### config.mk
export PLATFORM = ihp-sg13g2
export DESIGN_NAME = mul_div_control
export DESIGN_NICKNAME = d
export VERILOG_FILES = /design/src/rtl/mul_div_control.sv
export SDC_FILE = /design/constraint.sdc
export NUM_CORES = 1
export LEC_CHECK = 0
export BUFFER_PORTS_ARGS = -buffer_cell sg13g2_buf_1
export CAP_MARGIN = 20
export CORE_MARGIN = 24
export CORE_UTILIZATION = 46
export DETAILED_ROUTE_END_ITERATION = 8
export GPL_ROUTABILITY_DRIVEN = 0
export GPL_TIMING_DRIVEN = 1
export PLACE_DENSITY = 0.82
export SLEW_MARGIN = 25
export SYNTH_ARGS = -nofsm -noshare
export SYNTH_HDL_FRONTEND = slang
export SYNTH_SLANG_ARGS = --single-unit
export TNS_END_PERCENT = 5
### constraint.sdc
create_clock -name clock -period 1.3 [get_ports clock]
set_clock_uncertainty 0.1 [all_clocks]
set_input_delay 0.065 -clock clock [delete_from_list [all_inputs] [get_ports clock]]
set_output_delay 0.065 -clock clock [all_outputs]
set_load 0.005 [all_outputs]
### src/rtl/mul_div_control.sv
// Fetch/execute control for ALU and mul/div instructions.
// Strobes are decoded from the state register and the live IR fields.
module mul_div_control (
   input  logic        clock,
   input  logic        clear,
   input  logic        start,
   input  logic [31:0] ir,
   input  logic        mem_ready,
   output logic [15:0] Rin,
   output logic [15:0] Rout,
   output logic        PCin,
   output logic        PCout,
   output logic        MARin,
   output logic        MDRin,
   output logic        MDRout,
   output logic        IRin,
   output logic        Yin,
   output logic        Zlowin,
   output logic        Zhighin,
   output logic        Zlowout,
   output logic        Zhighout,
   output logic        HIin,
   output logic        LOin,
   output logic        IncPC,
   output logic        Read,
   output logic [3:0]  ALUop,
   output logic        busy,
   output logic        done,
   output logic        illegal
);

   typedef enum logic [3:0] {
      S_IDLE, S_T0, S_T1, S_T2, S_T3, S_T4, S_T5, S_T6, S_ILL
   } state_t;

   state_t state_q, state_d;
   logic   first_q, first_d;

   logic [4:0]  opcode;
   logic [3:0]  ra, rb, rc;
   logic        hilo, legal;
   logic [15:0] ra_oh, rb_oh, rc_oh;
   logic        unused_ir;

   assign opcode    = ir[31:27];
   assign ra        = ir[26:23];
   assign rb        = ir[22:19];
   assign rc        = ir[18:15];
   assign unused_ir = ^ir[14:0];
   assign hilo      = (opcode == 5'd11) || (opcode == 5'd12);
   assign legal     = (opcode <= 5'd12);
   assign ra_oh     = 16'(1) << ra;
   assign rb_oh     = 16'(1) << rb;
   assign rc_oh     = 16'(1) << rc;

   always_comb begin
      state_d = state_q;
      unique case (state_q)
         S_IDLE:  if (start) state_d = S_T0;
         S_T0:    state_d = S_T1;
         S_T1:    if (mem_ready) state_d = S_T2;
         S_T2:    state_d = legal ? S_T3 : S_ILL;
         S_T3:    state_d = S_T4;
         S_T4:    state_d = S_T5;
         S_T5:    state_d = hilo ? S_T6 : S_IDLE;
         S_T6:    state_d = S_IDLE;
         S_ILL:   state_d = S_IDLE;
         default: state_d = S_IDLE;
      endcase
      // re-armed on every entry to T1
      first_d = (state_q == S_T0);
   end

   always_ff @(posedge clock or negedge clear) begin
      if (!clear) begin
         state_q <= S_IDLE;
         first_q <= 1'b0;
      end else begin
         state_q <= state_d;
         first_q <= first_d;
      end
   end

   always_comb begin
      Rin      = '0;
      Rout     = '0;
      PCin     = 1'b0;
      PCout    = 1'b0;
      MARin    = 1'b0;
      MDRin    = 1'b0;
      MDRout   = 1'b0;
      IRin     = 1'b0;
      Yin      = 1'b0;
      Zlowin   = 1'b0;
      Zhighin  = 1'b0;
      Zlowout  = 1'b0;
      Zhighout = 1'b0;
      HIin     = 1'b0;
      LOin     = 1'b0;
      IncPC    = 1'b0;
      Read     = 1'b0;
      ALUop    = '0;
      done     = 1'b0;
      illegal  = 1'b0;
      busy     = (state_q != S_IDLE);
      unique case (state_q)
         S_T0: begin
            PCout  = 1'b1;
            MARin  = 1'b1;
            IncPC  = 1'b1;
            Zlowin = 1'b1;
         end
         S_T1: begin
            Read    = 1'b1;
            MDRin   = 1'b1;
            Zlowout = first_q;
            PCin    = first_q;
         end
         S_T2: begin
            MDRout = 1'b1;
            IRin   = 1'b1;
         end
         S_T3: begin
            Rout = hilo ? ra_oh : rb_oh;
            Yin  = 1'b1;
         end
         S_T4: begin
            Rout    = hilo ? rb_oh : rc_oh;
            ALUop   = opcode[3:0];
            Zlowin  = 1'b1;
            Zhighin = hilo;
         end
         S_T5: begin
            Zlowout = 1'b1;
            LOin    = hilo;
            Rin     = hilo ? 16'd0 : ra_oh;
            done    = !hilo;
         end
         S_T6: begin
            Zhighout = 1'b1;
            HIin     = 1'b1;
            done     = 1'b1;
         end
         S_ILL: begin
            illegal = 1'b1;
            done    = 1'b1;
         end
         default: ;
      endcase
   end

endmodule
==> results of run 1 <==
==> synth_stat cells <==
master / count
sg13g2_buf_2: 1
sg13g2_or4_1: 1
sg13g2_nor2_2: 2
sg13g2_nor4_1: 7
sg13g2_mux2_1: 16
sg13g2_nand2_1: 30
sg13g2_and3_1: 2
sg13g2_a22oi_1: 3
sg13g2_nor3_1: 5
sg13g2_buf_8: 1
sg13g2_nand3b_1: 1
sg13g2_buf_1: 8
sg13g2_nor2b_1: 18
sg13g2_nor4_2: 1
sg13g2_nand2b_1: 5
sg13g2_buf_16: 1
sg13g2_and2_1: 11
sg13g2_or2_2: 1
sg13g2_or3_2: 2
sg13g2_a21oi_2: 2
sg13g2_a221oi_1: 2
sg13g2_o21ai_1: 15
sg13g2_a21oi_1: 4
sg13g2_inv_1: 6
sg13g2_or2_1: 1
sg13g2_nand4_1: 9
sg13g2_nand2b_2: 2
sg13g2_nor2_1: 23
sg13g2_a21o_1: 1
sg13g2_nand3_1: 10
sg13g2_dfrbpq_1: 5
sg13g2_buf_4: 3
==> cells by family (layout without fill, tap and decap cells) <==
logic type      after synthesis  after routing  share of synthesized area (%)
buf+inv                      20            127                           9.65
simple gates                131            131                           53.5
compound gates               27             27                           12.5
mux                          16             16                           13.2
flops                         5              5                           11.1
==> state kept, by name, indices dropped and copies added (netlist names) <==
register / count
first_q: 1
state_q: 4
==> stage by stage <==
step	setup slack [ns]	hold WS, ns
after CTS	-0.0426	0.0295
final	-0.0746	0.0260
after global routing	-0.165	0.0413
after detailed placement	0.0404	0.187
after floorplan	0.161	0.0620
after global placement	0.0607	0.185
==> critical path, stage by stage, from the launching register on <==
cell and delay [ns]:
sg13g2_dfrbpq_1 0.18, sg13g2_nand2b_2 0.14, sg13g2_buf_1 0.12, sg13g2_nor4_2 0.14
sg13g2_buf_2 0.13, sg13g2_nand2_1 0.06, sg13g2_mux2_1 0.13, sg13g2_o21ai_1 0.05
sg13g2_buf_2 0.10
==> final timing paths <==
check,from,end,slack (ns)
setup reg to reg,state_q[3],state_q[3],0.38
hold / removal,ir[31],state_q[3],0.03
setup / recovery,state_q[3],Rout[5],-0.07
max in group asynchronous,clear,state_q[1],0.99
min in group asynchronous,clear,state_q[0],0.08
hold reg to reg,state_q[0],state_q[0],0.21
==> power breakdown <==
group          total (mW)  switching, mW  internal [mW]
registers           0.344         0.0386          0.306
clock network      0.0907         0.0430         0.0476
logic               0.803          0.430          0.373
total                1.24          0.511          0.727
==> timing repair <==
item / in CTS / in global routing
setup buffers: 7 / 13
gates resized for setup: 10 / 19
setup endpoints to repair: 27 / 29
endpoints found under the hold margin: 0 / 0
pin swaps: 4 / 12
hold buffers: 0 / 0
==> layer usage <==
| layer | global-route usage [%] | wire length (um) | vias to the layer above | share of wire, % |
|---|---|---|---|---|
| Metal5 | 0 | 0 | - | 0 |
| Metal4 | 0 | 429 | 0 | 5.9 |
| Metal3 | 11.5 | 3410 | 81 | 47 |
| Metal2 | 16.1 | 3480 | 787 | 48 |
| Metal1 | - | - | 904 | - |
==> cell usage in the layout (no fill, tap or decap), types with 2 or more instances in the layout <==
cell	n
sg13g2_a22oi_1	3
sg13g2_nor4_2	7
sg13g2_nand2b_1	5
sg13g2_mux2_1	16
sg13g2_nand4_1	9
sg13g2_nand3_1	10
sg13g2_dfrbpq_2	2
sg13g2_nor2_2	2
sg13g2_buf_2	20
sg13g2_nand2b_2	2
sg13g2_buf_1	96
sg13g2_or3_2	2
sg13g2_a221oi_1	2
sg13g2_inv_1	7
sg13g2_nor2b_1	18
sg13g2_a21oi_1	4
sg13g2_dfrbpq_1	3
sg13g2_buf_8	3
sg13g2_and3_1	2
sg13g2_nor2_1	23
sg13g2_nand2_1	30
sg13g2_o21ai_1	15
sg13g2_a21oi_2	2
sg13g2_nor3_1	5
sg13g2_and2_1	11
sg13g2_or2_2	2
==> cell type report <==
class	instances	area share [%]
inverter	6	1.07
sequential	5	8.12
multi-input combinational	174	59.2
timing repair buffer	117	30.6
clock buffer	3	0.889
clock inverter	1	0.178
==> run summary, run 1 <==
FINAL LAYOUT
----------------------------------------------------------------------------------
Utilization after layout                                                     68.9%
Proportion of layout cells with a drive suffix above 1                       14.1%
Post-layout instance area                                                 3060 um2
Number of cells in the finished layout apart from fillers                      306
Area of combinational cells with multiple inputs                          1810 um2
Fillers                                                                        234
Number of nets at the end of the flow                                          343
Combined flip-flop and latch cell area                                     249 um2
Antenna cell count                                                               0
Area growth from synthesis to layout                                         39.1%

DETAILED ROUTING
----------------------------------------------------------------------------------
Total number of vias                                                         1,772
Number of vias per cell                                                       5.79
Starting DRT DRC Count                                                         229
Pre-Repair DR Iteration Count                                                    4
DRC viols                                                                        0
Post-DR wirelength/cell                                                    23.9 um
Routed wire length                                                         7.31 mm
Remaining number of nets flagged by the antenna check after routing              0

DIE
----------------------------------------------------------------------------------
Die boundary width                                                          117 um
Tap cells                                                                        0
Core box area                                                             4440 um2
Initial Utilization                                                          49.6%
Die Y-Extent                                                                117 um
Die area                                                                13,700 um2
I/O pins                                                                        90
FP Rows                                                                         17

SYNTH
----------------------------------------------------------------------------------
Fraction of the yosys area taken by sequential cells                         11.1%
Post-Synthesis Mean Instance Area                                         11.1 um2
Net count after synthesis                                                      235
Total standard cell area after synthesis                                  2200 um2
Count of synthesis-stage warnings from yosys                                     1
Synth top area share                                                         13.2%
Distinct cell type count of the synthesized netlist                             32
Cell types with the largest area share after synthesis                sg13g2_mux2_1 13%, sg13g2_dfrbpq_1 11%, sg13g2_nand2_1 9.9%
Area leader, netlist                                                  sg13g2_mux2_1
Cells after synthesis                                                          199
Post-synthesis sequential element count                                          5

POWER
----------------------------------------------------------------------------------
Power density cells                                                     405 nW/um2
Total leakage power                                                         102 nW
Worst-case vdd ir drop                                                     9.37 mV
Total Power                                                                1.24 mW

GLOBAL ROUTING
----------------------------------------------------------------------------------
Pin count of the biggest net entering global routing                             9
Sum of overflow across all layers after global routing                           0
First-pass GRT wire length                                                 10.9 mm
Combined global-route utilization of all metal layers                        6.78%
Number of antenna violations at the first check in global routing                0
Number of global-route vias before repair                                    1,770

CTS
----------------------------------------------------------------------------------
Clock tree from TritonCTS                                                     done
TritonCTS Buffers                                                                3
Maximum number of buffers from clock root to sink                                2
CTS root buffer                                                       sg13g2_buf_2
Number of H-tree levels                                                          1
Clock-pin slew on the worst setup and hold paths                           0.04 ns
Worst skew pair latency                                                    0.15 ns
Clock net sink count                                                             5

CRITICAL PATH
----------------------------------------------------------------------------------
Crit Path Category                                                      reg -> out
Critical path peak fanout                                                        6
Kind of launch point of the worst setup path                              register
Arrival time of data at the critical path endpoint                         1.21 ns
CP Capture Type                                                        output port
Required time of the critical path                                         1.13 ns
Count of cells along the worst register-to-register path                         4

MIN PATH
----------------------------------------------------------------------------------
Worst min path class                                                     in -> reg
Hold path depth                                                                  3

TIMING
----------------------------------------------------------------------------------
Setup TNS after final layout                                             -0.918 ns
Highest achievable clock rate                                            0.727 GHz
Final critical delay including setup and external delays                   1.37 ns
RSZ-0062 raised after global routing                                          true
Pins over their fanout limit                                                     0
Fin crit share                                                                106%
Total of endpoints with negative setup slack in the final report                23
Slew headroom                                                                91.9%
Hold Vio Cnt, Final                                                              0
Min setup slack post-route                                              -0.0746 ns
Final max-slew violation count                                                   0
Worst Tran Pin Value                                                      0.204 ns

PLACEMENT
----------------------------------------------------------------------------------
Count of input and output buffers                                               74
Post-placement cell area                                                  2750 um2
HPWL Detailed                                                              5.67 mm
Instance count after placement with tap cells included                         282

OUTCOME
----------------------------------------------------------------------------------
Outcome                                                               finished, violations left
Violations in the final reports                                       negative setup slack

JOB
----------------------------------------------------------------------------------
Maximum Capacitance Violations                                                   0

No activity file was read; power rests on OpenSTA's default activity.
==> inputs of run 2 (changes only) <==
--- a/config.mk
+++ b/config.mk
@@ -9,10 +9,11 @@
 export CAP_MARGIN = 20
 export CORE_MARGIN = 24
 export CORE_UTILIZATION = 46
+export CTS_CLUSTER_DIAMETER = 150
 export DETAILED_ROUTE_END_ITERATION = 8
 export GPL_ROUTABILITY_DRIVEN = 0
 export GPL_TIMING_DRIVEN = 1
-export PLACE_DENSITY = 0.82
+export PLACE_DENSITY = 0.83
 export SLEW_MARGIN = 25
 export SYNTH_ARGS = -nofsm -noshare
 export SYNTH_HDL_FRONTEND = slang
==> run summary, run 2 (synthesis gave the netlist of run 1 again) <==
CRITICAL PATH
----------------------------------------------------------------------------------
Critical path peak fanout                                                        7   +1
CP Capture Type                                                        output port
Worst reg2reg path endpoint                                             state_q[3]
Required time of the critical path                                         1.13 ns   about the same
Arrival time of data at the critical path endpoint                         1.26 ns   +0.05 ns
Reg2reg start                                                           state_q[1]
Kind of launch point of the worst setup path                              register
R2r setup slk                                                              0.42 ns   +0.04 ns
Crit Path Category                                                      reg -> out
Count of cells along the worst register-to-register path                         4   unchanged

PLACEMENT
----------------------------------------------------------------------------------
HPWL Detailed                                                              5.88 mm   +3.7%
Count of input and output buffers                                               74   unchanged
Worst slack at placement                                                 0.0264 ns   -0.0140 ns

CTS
----------------------------------------------------------------------------------
TritonCTS Buffers                                                                3   unchanged
Clock-pin slew on the worst setup and hold paths                           0.05 ns   about the same
Clock net sink count                                                             5   unchanged
Number of H-tree levels                                                          1   unchanged
Clock tree from TritonCTS                                                     done
Worst skew pair latency                                                    0.16 ns   about the same
CTS root buffer                                                       sg13g2_buf_2
Post-CTS Hold Buffers                                                            0   unchanged
Maximum number of buffers from clock root to sink                                2   unchanged

FINAL LAYOUT
----------------------------------------------------------------------------------
Antenna cell count                                                               0   unchanged
Number of nets at the end of the flow                                          326   -5.0%
Leading cell types in the layout, fill and taps excluded              85 x sg13g2_buf_1, 30 x sg13g2_nand2_1, 23 x sg13g2_nor2_1, 18 x sg13g2_nor2b_1, 16 x sg13g2_mux2_1
Area growth from synthesis to layout                                         31.4%
Register ranked first by flip-flop count                                   state_q
Utilization after layout                                                     65.1%   -3.8 points
Leading cell type in the layout, fill and taps excluded               sg13g2_buf_1
Regs by FF count                                                      state_q: 4 flops, first_q: 1 flops
Largest register FFs                                                             4   unchanged
Proportion of layout cells with a drive suffix above 1                       12.5%   -1.6 points

TIMING
----------------------------------------------------------------------------------
Highest achievable clock rate                                            0.700 GHz   -3.8%
Total of endpoints with negative setup slack in the final report                19   -17%
Min setup slack post-route                                               -0.129 ns   -0.0543 ns
Final critical delay including setup and external delays                   1.43 ns   +0.0543 ns
Setup TNS after final layout                                              -1.15 ns   -0.231 ns
Pins over their fanout limit                                                     0   unchanged
Worst Tran Pin Value                                                      0.235 ns   +0.0302 ns
RSZ-0062 raised after global routing                                          true
Final max-slew violation count                                                   0   unchanged
Fin crit share                                                                110%   +4.2 points
Slew headroom                                                                90.6%   -1.2 points
Hold Vio Cnt, Final                                                              0   unchanged

DIE
----------------------------------------------------------------------------------
Die Y-Extent                                                                117 um   unchanged
FP Rows                                                                         17   unchanged
I/O pins                                                                        90   unchanged
Tap cells                                                                        0   unchanged
Die area                                                                13,700 um2   unchanged
Initial Utilization                                                          49.6%   unchanged
Die boundary width                                                          117 um   unchanged
Core box area                                                             4440 um2   unchanged

POWER
----------------------------------------------------------------------------------
Worst-case vdd ir drop                                                     3.58 mV   -62%
Total leakage power                                                         107 nW   +5.1%
Total Power                                                                1.12 mW   -9.4%
Power density cells                                                     388 nW/um2   -4.1%

OUTCOME
----------------------------------------------------------------------------------
Outcome                                                               finished, violations left
Violations in the final reports                                       negative setup slack

DETAILED ROUTING
----------------------------------------------------------------------------------
Amount of wire on Metal4 after detailed routing                             139 um   -68%
DRC viols                                                                        0   unchanged
Remaining number of nets flagged by the antenna check after routing              0   unchanged
Pre-Repair DR Iteration Count                                                    4   unchanged
Total number of vias                                                         1,671   -5.7%
Routed wire length                                                         6.97 mm   -4.7%
Metal3 layer wire length in the routed design                              3.35 mm   -1.6%
Number of vias per cell                                                       5.78   -0.15%
Post-DR wirelength/cell                                                    24.1 um   +0.89%
Sum of routed wire segments on Metal2                                      3.47 mm   about the same
Starting DRT DRC Count                                                         139   -39%

MIN PATH
----------------------------------------------------------------------------------
End of the worst hold path                                              state_q[3]
Worst min path class                                                     in -> reg
Hold path depth                                                                  3   unchanged
Worst hold start                                                            ir[31]

GLOBAL ROUTING
----------------------------------------------------------------------------------
Sum of overflow across all layers after global routing                           0   unchanged
Pin count of the biggest net entering global routing                             9   unchanged
Number of antenna violations at the first check in global routing                0   unchanged
First-pass GRT wire length                                                 10.8 mm   -0.79%
Number of global-route vias before repair                                    1,722   -2.7%
Combined global-route utilization of all metal layers                        6.84%   +0.052 points

JOB
----------------------------------------------------------------------------------
Maximum Capacitance Violations                                                   0   unchanged

## run 2: what timing repair did
action / 4_1_cts / 5_1_grt
pin swaps: 4 / 3
resized for setup: 14 / 9
gates cloned: 0 / 0
endpoints found under the setup margin: 28 / 30
setup buffers: 3 / 3
## run 2: final cells by class
type | instances | area [um2]
multi-input combinational | 174 | 1790
fill | 259 | 1550
timing repair buffer | 100 | 787
sequential | 5 | 252
inverter | 6 | 32.7
clock buffer | 3 | 27.2
clock inverter | 1 | 5.44
## run 2: per-stage QoR
step	hold WS (ns)	instances	cell area [um2]
final	0.0111	289	2890
after floorplan	0.0620	199	2200
after global routing	0.0240	289	2890
after CTS	0.0259	286	2840
after global placement	0.187	279	2720
after detailed placement	0.190	279	2720
## run 2: power breakdown
part	internal [mW]	switching, mW	total, mW
clock	0.0478	0.0499	0.0978
combinational	0.299	0.378	0.677
sequential	0.309	0.0376	0.347
total	0.656	0.466	1.12
## run 2: worst max path at each step
stage                from  slack, ns  cells past startpoint        to
2_1_floorplan  state_q[3]       0.16                      7   Rout[4]
3_3_place_gp   state_q[3]       0.07                      8   Rout[6]
3_5_place_dp   state_q[3]       0.03                      8  Rout[11]
4_1_cts        state_q[3]      -0.06                      8   Rout[6]
5_1_grt        state_q[3]      -0.22                      9   Rout[2]
6_report       state_q[3]      -0.13                      9   Rout[2]
## run 2: worst max-delay path, cell delays in order, from the launching register on
cell             delay [ns]
sg13g2_dfrbpq_2        0.20
sg13g2_nand2b_2        0.14
sg13g2_buf_8           0.11
sg13g2_nor2_2          0.10
sg13g2_buf_8           0.11
sg13g2_buf_1           0.08
sg13g2_nand3_1         0.09
sg13g2_mux2_1          0.14
sg13g2_o21ai_1         0.04
sg13g2_buf_1           0.10
## run 2: routing by layer
metal | global-route usage (%) | vias to the layer above | share of wire (%)
Metal5 | 0 | - | 0
Metal4 | 0 | 0 | 2.0
Metal3 | 11.3 | 33 | 48
Metal2 | 16.7 | 764 | 50
Metal1 | - | 874 | -
==> inputs of run 3 (changes only) <==
--- a/config.mk
+++ b/config.mk
@@ -7,13 +7,15 @@
 export LEC_CHECK = 0
 export BUFFER_PORTS_ARGS = -buffer_cell sg13g2_buf_1
 export CAP_MARGIN = 20
+export CORE_ASPECT_RATIO = 0.8
 export CORE_MARGIN = 24
-export CORE_UTILIZATION = 46
+export CORE_UTILIZATION = 35
 export CTS_CLUSTER_DIAMETER = 150
+export CTS_CLUSTER_SIZE = 8
 export DETAILED_ROUTE_END_ITERATION = 8
 export GPL_ROUTABILITY_DRIVEN = 0
 export GPL_TIMING_DRIVEN = 1
-export PLACE_DENSITY = 0.83
+export PLACE_DENSITY = 0.66
 export SLEW_MARGIN = 25
 export SYNTH_ARGS = -nofsm -noshare
 export SYNTH_HDL_FRONTEND = slang
==> run summary, run 3 (synthesis gave the netlist of run 1 again) <==
DIE
----------------------------------------------------------------------------------
Die boundary width                                                          137 um   +17%
Core box area                                                             6010 um2   +35%
Tap cells                                                                        0   unchanged
Initial Utilization                                                          36.6%   -13 points
Die area                                                                16,300 um2   +18%
I/O pins                                                                        90   unchanged
FP Rows                                                                         18   +1
Die Y-Extent                                                                119 um   +1.5%

CRITICAL PATH
----------------------------------------------------------------------------------
CP Capture Type                                                        output port
R2r setup slk                                                              0.33 ns   -0.09 ns
Reg2reg start                                                           state_q[2]
Worst reg2reg path endpoint                                             state_q[3]
Count of cells along the worst register-to-register path                         4   unchanged
Crit Path Category                                                      reg -> out
Required time of the critical path                                         1.13 ns   about the same
Critical path peak fanout                                                        6   -1
Arrival time of data at the critical path endpoint                         1.19 ns   -0.07 ns
Kind of launch point of the worst setup path                              register

FINAL LAYOUT
----------------------------------------------------------------------------------
Leading cell type in the layout, fill and taps excluded               sg13g2_buf_1
Number of cells in the finished layout apart from fillers                      300   +3.8%
Area growth from synthesis to layout                                         37.7%
Post-layout instance area                                                 3030 um2   +4.8%
Utilization after layout                                                     50.4%   -15 points
Register ranked first by flip-flop count                                   state_q
Largest register FFs                                                             4   unchanged
Proportion of layout cells with a drive suffix above 1                       15.0%   +2.5 points
Leading cell types in the layout, fill and taps excluded              84 x sg13g2_buf_1, 30 x sg13g2_nand2_1, 23 x sg13g2_nor2_1, 21 x sg13g2_buf_2, 18 x sg13g2_nor2b_1
Fillers                                                                        397   +53%
Combined flip-flop and latch cell area                                     249 um2   -1.4%
Regs by FF count                                                      state_q: 4 flops, first_q: 1 flops
Antenna cell count                                                               0   unchanged
Number of nets at the end of the flow                                          337   +3.4%
Area of combinational cells with multiple inputs                          1780 um2   -0.61%

TIMING
----------------------------------------------------------------------------------
Pins over their fanout limit                                                     0   unchanged
Final critical delay including setup and external delays                   1.35 ns   -0.0784 ns
Hold Vio Cnt, Final                                                              0   unchanged
Highest achievable clock rate                                            0.741 GHz   +5.8%
Tightest hold margin                                                     0.0201 ns   +0.00901 ns
Slew headroom                                                                90.9%   +0.23 points
Worst Tran Pin Value                                                      0.229 ns   -0.00574 ns
Final max-slew violation count                                                   0   unchanged
Total of endpoints with negative setup slack in the final report                23   +4
Fin crit share                                                                104%   -6.0 points
Min setup slack post-route                                              -0.0504 ns   +0.0784 ns
RSZ-0062 raised after global routing                                          true

POWER
----------------------------------------------------------------------------------
Total Power                                                                1.21 mW   +7.9%
Worst-case vdd ir drop                                                     3.74 mV   +4.3%
Power density cells                                                     400 nW/um2   +3.0%
Total leakage power                                                         195 nW   +82%

PLACEMENT
----------------------------------------------------------------------------------
Post-placement cell area                                                  2810 um2   +3.1%
HPWL Detailed                                                              6.04 mm   +2.8%
Instance count after placement with tap cells included                         286   +2.5%
Count of input and output buffers                                               74   unchanged

DETAILED ROUTING
----------------------------------------------------------------------------------
Starting DRT DRC Count                                                          75   -46%
Number of vias per cell                                                       5.50   -4.8%
Amount of wire on Metal4 after detailed routing                             116 um   -17%
Total number of vias                                                         1,651   -1.2%
Post-DR wirelength/cell                                                    23.6 um   -2.2%
Metal3 layer wire length in the routed design                              3.56 mm   +6.1%
Remaining number of nets flagged by the antenna check after routing              0   unchanged
Pre-Repair DR Iteration Count                                                    4   unchanged
Sum of routed wire segments on Metal2                                      3.38 mm   -2.8%
DRC viols                                                                        0   unchanged
Routed wire length                                                         7.07 mm   +1.5%

GLOBAL ROUTING
----------------------------------------------------------------------------------
Sum of overflow across all layers after global routing                           0   unchanged
Number of antenna violations at the first check in global routing                0   unchanged
First-pass GRT wire length                                                 10.8 mm   -0.27%
Combined global-route utilization of all metal layers                        5.85%   -0.99 points
Pin count of the biggest net entering global routing                             9   unchanged
Number of global-route vias before repair                                    1,725   +0.17%

MIN PATH
----------------------------------------------------------------------------------
Worst min path class                                                     in -> reg
End of the worst hold path                                              state_q[3]
Hold path depth                                                                  3   unchanged
Worst hold start                                                            ir[31]

CTS
----------------------------------------------------------------------------------
CTS root buffer                                                       sg13g2_buf_4
Number of H-tree levels                                                          1   unchanged
Post-CTS Hold Buffers                                                            0   unchanged
TritonCTS Buffers                                                                3   unchanged
Worst skew pair latency                                                    0.16 ns   about the same
Clock tree from TritonCTS                                                     done
Clock net sink count                                                             5   unchanged
Maximum number of buffers from clock root to sink                                2   unchanged
Clock-pin slew on the worst setup and hold paths                           0.03 ns   -0.02 ns

OUTCOME
----------------------------------------------------------------------------------
Violations in the final reports                                       negative setup slack
Outcome                                                               finished, violations left

JOB
----------------------------------------------------------------------------------
Maximum Capacitance Violations                                                   0   unchanged

run 3: repair_timing:
action | 4_1_cts | 5_1_grt
resized for setup | 18 | 10
pin swaps | 5 | 4
endpoints found under the setup margin | 28 | 32
setup buffers | 7 | 3
hold endpoints to repair | 0 | 0
cloned | 0 | 0
run 3: report_power, final:
part	internal (mW)	switching, mW	total [mW]
logic	0.347	0.393	0.740
registers	0.306	0.0334	0.340
clock network	0.0863	0.0444	0.131
total	0.740	0.471	1.21
run 3: worst max path at each step:
stage	start	to	slack, ns
global route	state_q[3]	Rout[5]	-0.15
global placement	state_q[3]	Rout[6]	0.07
floorplan	state_q[3]	Rout[4]	0.16
CTS	state_q[3]	Rout[6]	-0.05
detailed placement	ir[28]	Rout[15]	0.05
finish	state_q[3]	Rout[6]	-0.05
run 3: stage by stage:
step	TNS, ns	setup WS [ns]
5_1_grt	-3.78	-0.150
3_3_place_gp	0	0.0658
6_report	-0.553	-0.0504
4_1_cts	-0.566	-0.0474
3_5_place_dp	0	0.0497
2_1_floorplan	0	0.161
run 3: worst max-delay path: stages, from the launching register on:
cell and delay [ns]:
sg13g2_dfrbpq_1 0.17, sg13g2_nand2b_2 0.14, sg13g2_buf_1 0.11, sg13g2_nor4_1 0.14, sg13g2_buf_2 0.13, sg13g2_nand2_1 0.06
sg13g2_mux2_1 0.13, sg13g2_o21ai_1 0.04, sg13g2_buf_2 0.10
run 3: final cells by class:
type	instances	share of cell area, %
timing repair buffer	111	30.5
multi-input combinational	174	58.6
clock buffer	3	1.44
sequential	5	8.20
inverter	6	1.08
clock inverter	1	0.180
run 3: routing by layer:
metal | vias up | GRT usage [%] | share of wire [%]
Metal1 | 890 | - | -
Metal5 | - | 0 | 0.21
Metal2 | 729 | 12.9 | 48
Metal4 | 2 | 0 | 1.6
Metal3 | 30 | 10.7 | 50
